**src/rtl/gray_codec_pipe.sv**
```systemverilog
// Single-stage binary<->Gray converter with valid/ready handshake and a Gray-domain step detector.
// Optional transaction counter enabled by defining GRAY_CODEC_TXN_CNT_EN.
module gray_codec_pipe #(
  parameter int WIDTH = 4
) (
  input  logic             clk,
  input  logic             rst,
  input  logic             in_valid,
  output logic             in_ready,
  input  logic             in_mode,
  input  logic [WIDTH-1:0] in_data,
  output logic             out_valid,
  input  logic             out_ready,
  output logic [WIDTH-1:0] out_data,
  output logic             out_mode,
  output logic             out_step
`ifdef GRAY_CODEC_TXN_CNT_EN
  ,
  output logic [15:0]      txn_cnt
`endif
);

  // Handshake: a word moves across a port only on a rising edge where valid && ready.
  // The output register is a one-deep skid-free stage, so it can take a new word
  // when it is empty or is being drained in the same cycle.
  logic             accept;
  logic [WIDTH-1:0] gray_of_bin;
  logic [WIDTH-1:0] bin_of_gray;
  logic [WIDTH-1:0] gray_in;
  logic [WIDTH-1:0] result;
  logic [WIDTH-1:0] last_gray;
  logic [WIDTH-1:0] diff;
  logic             have_last;
  logic             one_hot;
  logic             step_next;

  assign in_ready = !out_valid || out_ready;
  assign accept   = in_valid && in_ready;

  always_comb begin
    gray_of_bin = in_data ^ (in_data >> 1);
    bin_of_gray = '0;
    bin_of_gray[WIDTH-1] = in_data[WIDTH-1];
    for (int i = WIDTH - 2; i >= 0; i--) begin
      bin_of_gray[i] = bin_of_gray[i+1] ^ in_data[i];
    end
  end

  // Step detection always works on Gray codes, whichever direction the word travels.
  always_comb begin
    gray_in   = in_mode ? in_data : gray_of_bin;
    result    = in_mode ? bin_of_gray : gray_of_bin;
    diff      = gray_in ^ last_gray;
    one_hot   = (diff != '0) && ((diff & (diff - WIDTH'(1))) == '0);
    step_next = have_last && one_hot;
  end

  always_ff @(posedge clk) begin
    if (rst) begin
      out_valid <= 1'b0;
      out_data  <= '0;
      out_mode  <= 1'b0;
      out_step  <= 1'b0;
      last_gray <= '0;
      have_last <= 1'b0;
    end else if (accept) begin
      out_valid <= 1'b1;
      out_data  <= result;
      out_mode  <= in_mode;
      out_step  <= step_next;
      last_gray <= gray_in;
      have_last <= 1'b1;
    end else if (out_ready) begin
      out_valid <= 1'b0;
    end
  end

`ifdef GRAY_CODEC_TXN_CNT_EN
  always_ff @(posedge clk) begin
    if (rst) begin
      txn_cnt <= 16'h0000;
    end else if (accept) begin
      txn_cnt <= txn_cnt + 16'h0001;
    end
  end
`endif

endmodule

```
**config.mk**
```make
export PLATFORM = ihp-sg13g2
export DESIGN_NAME = gray_codec_pipe
export DESIGN_NICKNAME = d
export VERILOG_FILES = /design/src/rtl/gray_codec_pipe.sv
export SDC_FILE = /design/constraint.sdc
export NUM_CORES = 1
export LEC_CHECK = 0
export ABC_AREA = 1
export BUFFER_PORTS_ARGS = -buffer_cell sg13g2_buf_1
export CORE_AREA = 35 35 98 101
export CTS_BUF_LIST = sg13g2_buf_4 sg13g2_buf_8
export DETAILED_ROUTE_END_ITERATION = 8
export DIE_AREA = 0 0 133 136
export SLEW_MARGIN = 20
export SYNTH_ARGS = -nofsm -noshare
export SYNTH_HDL_FRONTEND = slang
export SYNTH_SLANG_ARGS = --single-unit
```
**constraint.sdc**
```tcl
create_clock -name clk -period 1.1 [get_ports clk]
set_input_delay 0.22 -clock clk [delete_from_list [all_inputs] [get_ports clk]]
set_output_delay 0.22 -clock clk [all_outputs]
set_load 0.1 [all_outputs]
```
==> results.ini, run 1 <==
[clocking]
cts_tree=built
cts_hold_buf=0
post-cts-setup-buffers=0
clockRootBuffer=buf_4
cts-buffers-inserted=3
clk_latency_ps=170
cts.path.max_buffers=2
cts_resized=0
cts_sinks=11
htreeDepth=1
clkTransAtPathRegs_ps=40

[pwr]
clock_power_share_pct=19.3
power.density_mw_per_mm2=637.5
p_seq_share_pct=58.6
totalPowerFinal_mw=1.001
p_int_uw=741.1
swShare_pct=25.92
p_leak_nw=143.1
combPwrFrac_pct=22.1
vdd_drop_max_v=0.004858
p_sw_uw=259.3

[timing]
worstMarginPinSlew_ps=219.0
fmax_mhz=1032
period_minus_slack_ps=969.5
rsz0062_at_grt=no
slew-limit-headroom_pct=91.26
setup_viol=0
finalCritPeriodShare_pct=88.13
holdWs_ps=218.1
finalMaxSlewViolations=0
drv_fanout=0
hold_viol=0
finalClockSkew_ps=3.848
worst_slack_ps=130.5

[critical_path]
crit_arrival_ps=1020
cp-start-kind=input pin
reg2reg_from=last_gray[1]
reg2reg_to=out_step
rrSetupSlack_ps=240
critPathMaxFanout=4
critPathKind=in -> reg
end_kind=flip-flop
worstRegToRegCells=8
worstSetupStartpoint=in_data[1]
crit_required_ps=1150

[min_path]
hp-class=in -> reg
hold_path_end=out_step
hp-start=rst
hold_path_depth=2

[route]
metal2_length_um=1238
drt_iter0_markers=53
metal3_length_um=1209
postRouteAntennaNets=0
drc=0
vias=640
metal4_length_um=30
wirelength_um=2479
wl_per_cell_um=19.07
avgViaCountPerCell=4.923
first_pass_iters=4

[synth]
syn_area_mm2=0.001272
synth_mux_area_share_pct=0
synthCells=95
ys_ff_latch=11
synth_flop_cell=dfrbpq_1
syn_avg_cell_area_um2=13.39
synthXorXnorAreaFrac_pct=6.847
ys_types=17
yosys.area_share.simple_pct=27.96
synth_compound_area_share_pct=14.69
synth-warning-count=1
ys_seq_area_share_pct=42.37
synth_comb_area_leader=simple AND/OR/NAND/NOR gates

[finish]
area_growth_syn_to_layout_pct=23.40
post-route-util_pct=41.27
seq_area_um2=540.7
final_cell_mix=nand2_1 (19), buf_1 (14), inv_1 (12)
nets=140
diodes=0
layout-drive-gt1-share_pct=20.00
n_fill_cell=263
multi_input_area_um2=633.2
stdcell_area_mm2=0.001569
layout_commonest_cell=nand2_1

[die]
dieArea_mm2=0.01809
start_util_pct=33.44
boundaryPins=17
num_rows=16
fp.dieH_um=136
dieWidth_um=133
nWellTaps=0
core_region_area_mm2=0.003803

[global_route]
grt_pass1_vias=648
overflow=0
antenna_found_initial=0
grt_pass1_wl_um=3852
grt_usage_pct=1.965
grt_max_degree=9

[placed_design]
io_buffers=16
post_dp_cell_area_mm2=0.001520
globalplace.congestion=0.4909
place_ws_ps=9.599
hpwl_um=2100

[run_status]
status=finished, final reports clean

[flow_run]
drv_cap=0

==> critical path: stages <==
cell     delay [ps]
buf_1           100
xnor2_1         130
nand2_2          80
nand3_1          50
nand2_1          70
nor2_2           80
nand3_1         120
nand2_2          60
nand2_2          50
a21oi_2          50
==> registers in the layout (all words and copies together), names as in the netlist <==
name       count
have_last      1
last_gray      3
out_data       4
out_mode       1
out_step       1
out_valid      1
==> cells in the mapped netlist (2+ instances only) <==
master | count | area share, %
nand2_1 | 20 | 11
dfrbpq_1 | 11 | 42
inv_1 | 11 | 4.7
a21oi_1 | 10 | 7.1
nand3_1 | 9 | 6.4
o21ai_1 | 9 | 6.4
nand2_2 | 7 | 6.0
xnor2_1 | 5 | 5.7
nor2_1 | 3 | 1.7
inv_2 | 2 | 1.1
nor2_2 | 2 | 1.7
==> worst max path at each step <==
| stage | endpoint | slack [ps] | cells past startpoint |
|---|---|---|---|
| finish | out_step | 130 | 10 |
| global route | out_step | 50 | 10 |
| CTS | out_step | 140 | 10 |
| detailed placement | out_step | 10 | 11 |
| global placement | out_step | 20 | 10 |
| floorplan | out_data[0] | -360 | 6 |
==> logic make-up after synthesis <==
group	Yosys count
buf+inv	15
xor+xnor	6
flops	11
other cells	1
compound gates	20
simple gates	42
==> final cells by class <==
class	instances	share of cell area (%)
flip-flops and latches	11	34.45
clock inverters	1	0.3468
inverters	13	4.971
repair buffers	23	12.02
multi-input cells	68	40.35
clock buffers	3	2.775
tie cells	11	5.087
==> per-layer routing <==
| layer | GRT usage, % | share of wire (%) | up-vias |
|---|---|---|---|
| Metal3 | 3.576 | 49 | 4 |
| Metal1 | - | - | 371 |
| Metal5 | 0 | 0 | - |
| Metal4 | 0 | 1.2 | 0 |
| Metal2 | 4.361 | 50 | 265 |
==> power groups by stage <==
stage               Clock [mW]  Combinational, mW  Sequential (mW)
finish                   0.193              0.221            0.587
global placement             0              0.219            0.593
CTS                      0.201              0.223            0.587
global route             0.219              0.242            0.589
floorplan                    0              0.119            0.645
detailed placement           0              0.221            0.594
==> per-stage QoR <==
stage                     cells  setup TNS, ps
after floorplan             105          -3158
after global placement      126              0
after detailed placement    126              0
after CTS                   130              0
after global routing        130              0
final                       130              0
(Power assumes the default switching activity.)
==> run 2: changes to the inputs <==
==> constraint.sdc (replaced) <==
create_clock -name clk -period 1.1 [get_ports clk]
set_input_delay 0.275 -clock clk [delete_from_list [all_inputs] [get_ports clk]]
set_output_delay 0.275 -clock clk [all_outputs]
set_load 0.1 [all_outputs]
==> results.ini, run 2 (synthesis results as in run 1) <==
[run_status]
status=finished, final reports clean  ; unchanged

[clocking]
post-cts-setup-buffers=0  ; unchanged
clkTransAtPathRegs_ps=40  ; about the same
cts-buffers-inserted=3  ; unchanged
htreeDepth=1  ; unchanged
cts_sinks=11  ; unchanged
clockRootBuffer=buf_4  ; unchanged
cts_hold_buf=0  ; unchanged
cts_resized=0  ; unchanged
cts.path.max_buffers=2  ; unchanged
cts_tree=built  ; unchanged
clk_latency_ps=170  ; about the same

[finish]
largest_register=out_data  ; unchanged
final_cells=138  ; was 130
layout-drive-gt1-share_pct=18.84  ; was 20.00%
stdcell_area_mm2=0.001642  ; was 0.001569 mm^2
area_growth_syn_to_layout_pct=29.10  ; was 23.40%
top_regs=out_data (4), last_gray (3)  ; unchanged
diodes=0  ; unchanged
final_cell_mix=buf_1 (22), nand2_1 (19), inv_1 (12)  ; was nand2_1 (19), buf_1 (14), inv_1 (12)
n_fill_cell=249  ; was 263
nets=148  ; was 140
post-route-util_pct=43.18  ; was 41.27%
largest_register_ffs=4  ; unchanged
layout_commonest_cell=buf_1  ; was nand2_1

[placed_design]
post_dp_cell_area_mm2=0.001593  ; was 0.001520 mm^2
hpwl_um=2261  ; was 2100 um
io_buffers=16  ; unchanged
dp_cells=134  ; was 126
globalplace.congestion=0.4937  ; was 0.4909

[timing]
worstMarginPinSlew_ps=217.9  ; was 219.0 ps
finalClockSkew_ps=1.952  ; was 3.848 ps
period_minus_slack_ps=991.6  ; was 969.5 ps
finalCritPeriodShare_pct=90.15  ; was 88.13%
slew-limit-headroom_pct=91.31  ; was 91.26%
hold_viol=0  ; unchanged
setup_viol=0  ; unchanged
finalMaxSlewViolations=0  ; unchanged
drv_fanout=0  ; unchanged
rsz0062_at_grt=no  ; unchanged
fmax_mhz=1008  ; was 1032 MHz

[critical_path]
crit_slowest_cell=xnor2_1  ; unchanged
reg2reg_to=out_step  ; unchanged
cp-start-kind=input pin  ; unchanged
max_stage_delay_ps=140  ; was 130 ps
worstRegToRegCells=8  ; unchanged
critPathKind=in -> reg  ; unchanged
cp_num_buf_inv=1  ; unchanged
crit_required_ps=1150  ; about the same
critPathMaxFanout=4  ; unchanged
crit_family=simple AND/OR/NAND/NOR gates  ; unchanged
crit_top_cell=nand2_2  ; unchanged
crit_arrival_ps=1040  ; was 1020 ps
reg2reg_from=last_gray[0]  ; was last_gray[1]
end_kind=flip-flop  ; unchanged
path_cells=buf_1 -> xnor2_1 -> nand2_2 -> nand3_1 -> nand2_1 -> nor2_2 -> nand3_1 -> nand2_2 -> nand2_2 -> a21oi_2  ; unchanged
rrSetupSlack_ps=270  ; was 240 ps
critical_path_depth=10  ; unchanged

[die]
start_util_pct=33.44  ; unchanged
nWellTaps=0  ; unchanged
core_region_area_mm2=0.003803  ; unchanged
boundaryPins=17  ; unchanged
dieArea_mm2=0.01809  ; unchanged
dieWidth_um=133  ; unchanged
fp.dieH_um=136  ; unchanged
num_rows=16  ; unchanged

[pwr]
p_int_uw=748.6  ; was 741.1 uW
swShare_pct=25.83  ; was 25.92%
combPwrFrac_pct=22.9  ; was 22.1%
vdd_drop_max_v=0.002683  ; was 0.004858 V
totalPowerFinal_mw=1.010  ; was 1.001 mW
p_seq_share_pct=58.2  ; was 58.6%
power.density_mw_per_mm2=614.8  ; was 637.5 mW/mm^2
p_sw_uw=260.8  ; was 259.3 uW
clock_power_share_pct=18.9  ; was 19.3%
p_leak_nw=140.9  ; was 143.1 nW

[flow_run]
drv_cap=0  ; unchanged

[min_path]
hold_path_end=out_step  ; unchanged
hold_path_depth=2  ; unchanged
hp-class=in -> reg  ; unchanged
hp-start=rst  ; unchanged

[route]
avgViaCountPerCell=4.935  ; was 4.923
drc=0  ; unchanged
postRouteAntennaNets=0  ; unchanged
vias=681  ; was 640
first_pass_iters=4  ; unchanged
drt_iter0_markers=34  ; was 53
wl_per_cell_um=18.70  ; was 19.07 um
wirelength_um=2581  ; was 2479 um

[global_route]
overflow=0  ; unchanged
antenna_found_initial=0  ; unchanged
grt_pass1_wl_um=4132  ; was 3852 um
grt_usage_pct=2.114  ; was 1.965%
grt_pass1_vias=696  ; was 648
grt_max_degree=9  ; unchanged

## run 2: changes by cell type in the layout (fill, tap and decap cells not counted)
| cell | before | now |
|---|---|---|
| buf_2 | 8 | 7 |
| buf_1 | 14 | 22 |
| buf_8 | 0 | 1 |
## run 2: cell type report
type | count | area [um^2] | area share [%]
multi-input cells | 68 | 633.2 | 38.56
flip-flops and latches | 11 | 540.7 | 32.93
repair buffers | 31 | 261.3 | 15.91
tie cells | 11 | 79.83 | 4.862
inverters | 13 | 78.02 | 4.751
clock buffers | 3 | 43.55 | 2.652
clock inverters | 1 | 5.443 | 0.3315
## run 2: worst max-delay path by stage
stage / slack (ps) / startpoint / to
after floorplan: -360 / out_valid / out_data[0]
after global placement: -40 / in_data[1] / out_step
after detailed placement: -70 / in_data[1] / out_step
after CTS: 110 / in_data[1] / out_step
after global routing: 7 / in_data[1] / out_step
final: 110 / in_data[1] / out_step
## run 2: power by group through the flow
| stage | Combinational (mW) | Sequential (mW) | Clock (mW) |
|---|---|---|---|
| final | 0.231 | 0.587 | 0.191 |
| after global routing | 0.254 | 0.589 | 0.222 |
| after CTS | 0.234 | 0.587 | 0.200 |
| after detailed placement | 0.233 | 0.594 | 0 |
| after global placement | 0.229 | 0.593 | 0 |
| after floorplan | 0.119 | 0.645 | 0 |
## run 2: layer usage
| layer | global-route usage [%] | routed length, um | part of all wire (%) |
|---|---|---|---|
| Metal4 | 0 | 107 | 4.1 |
| Metal5 | 0 | 0 | 0 |
| Metal3 | 3.596 | 1192 | 46 |
| Metal2 | 5.020 | 1280 | 50 |
## run 2: worst reg2reg max path: stages (launching register included)
cell and delay, ps:
dfrbpq_1 210, inv_1 60, nand3_1 50, nand2_1 80
nor2_2 70, nand3_1 90, nand2_2 50, nand2_2 50
a21oi_2 60
## run 2: stage by stage
stage	setup TNS [ps]	hold WS [ps]	setup WS [ps]
CTS	0	263.7	105.4
finish	0	271.3	108.4
floorplan	-3213	271.4	-358.0
global route	0	267.7	6.991
detailed placement	-73.50	308.0	-73.50
global placement	-36.33	290.5	-36.33
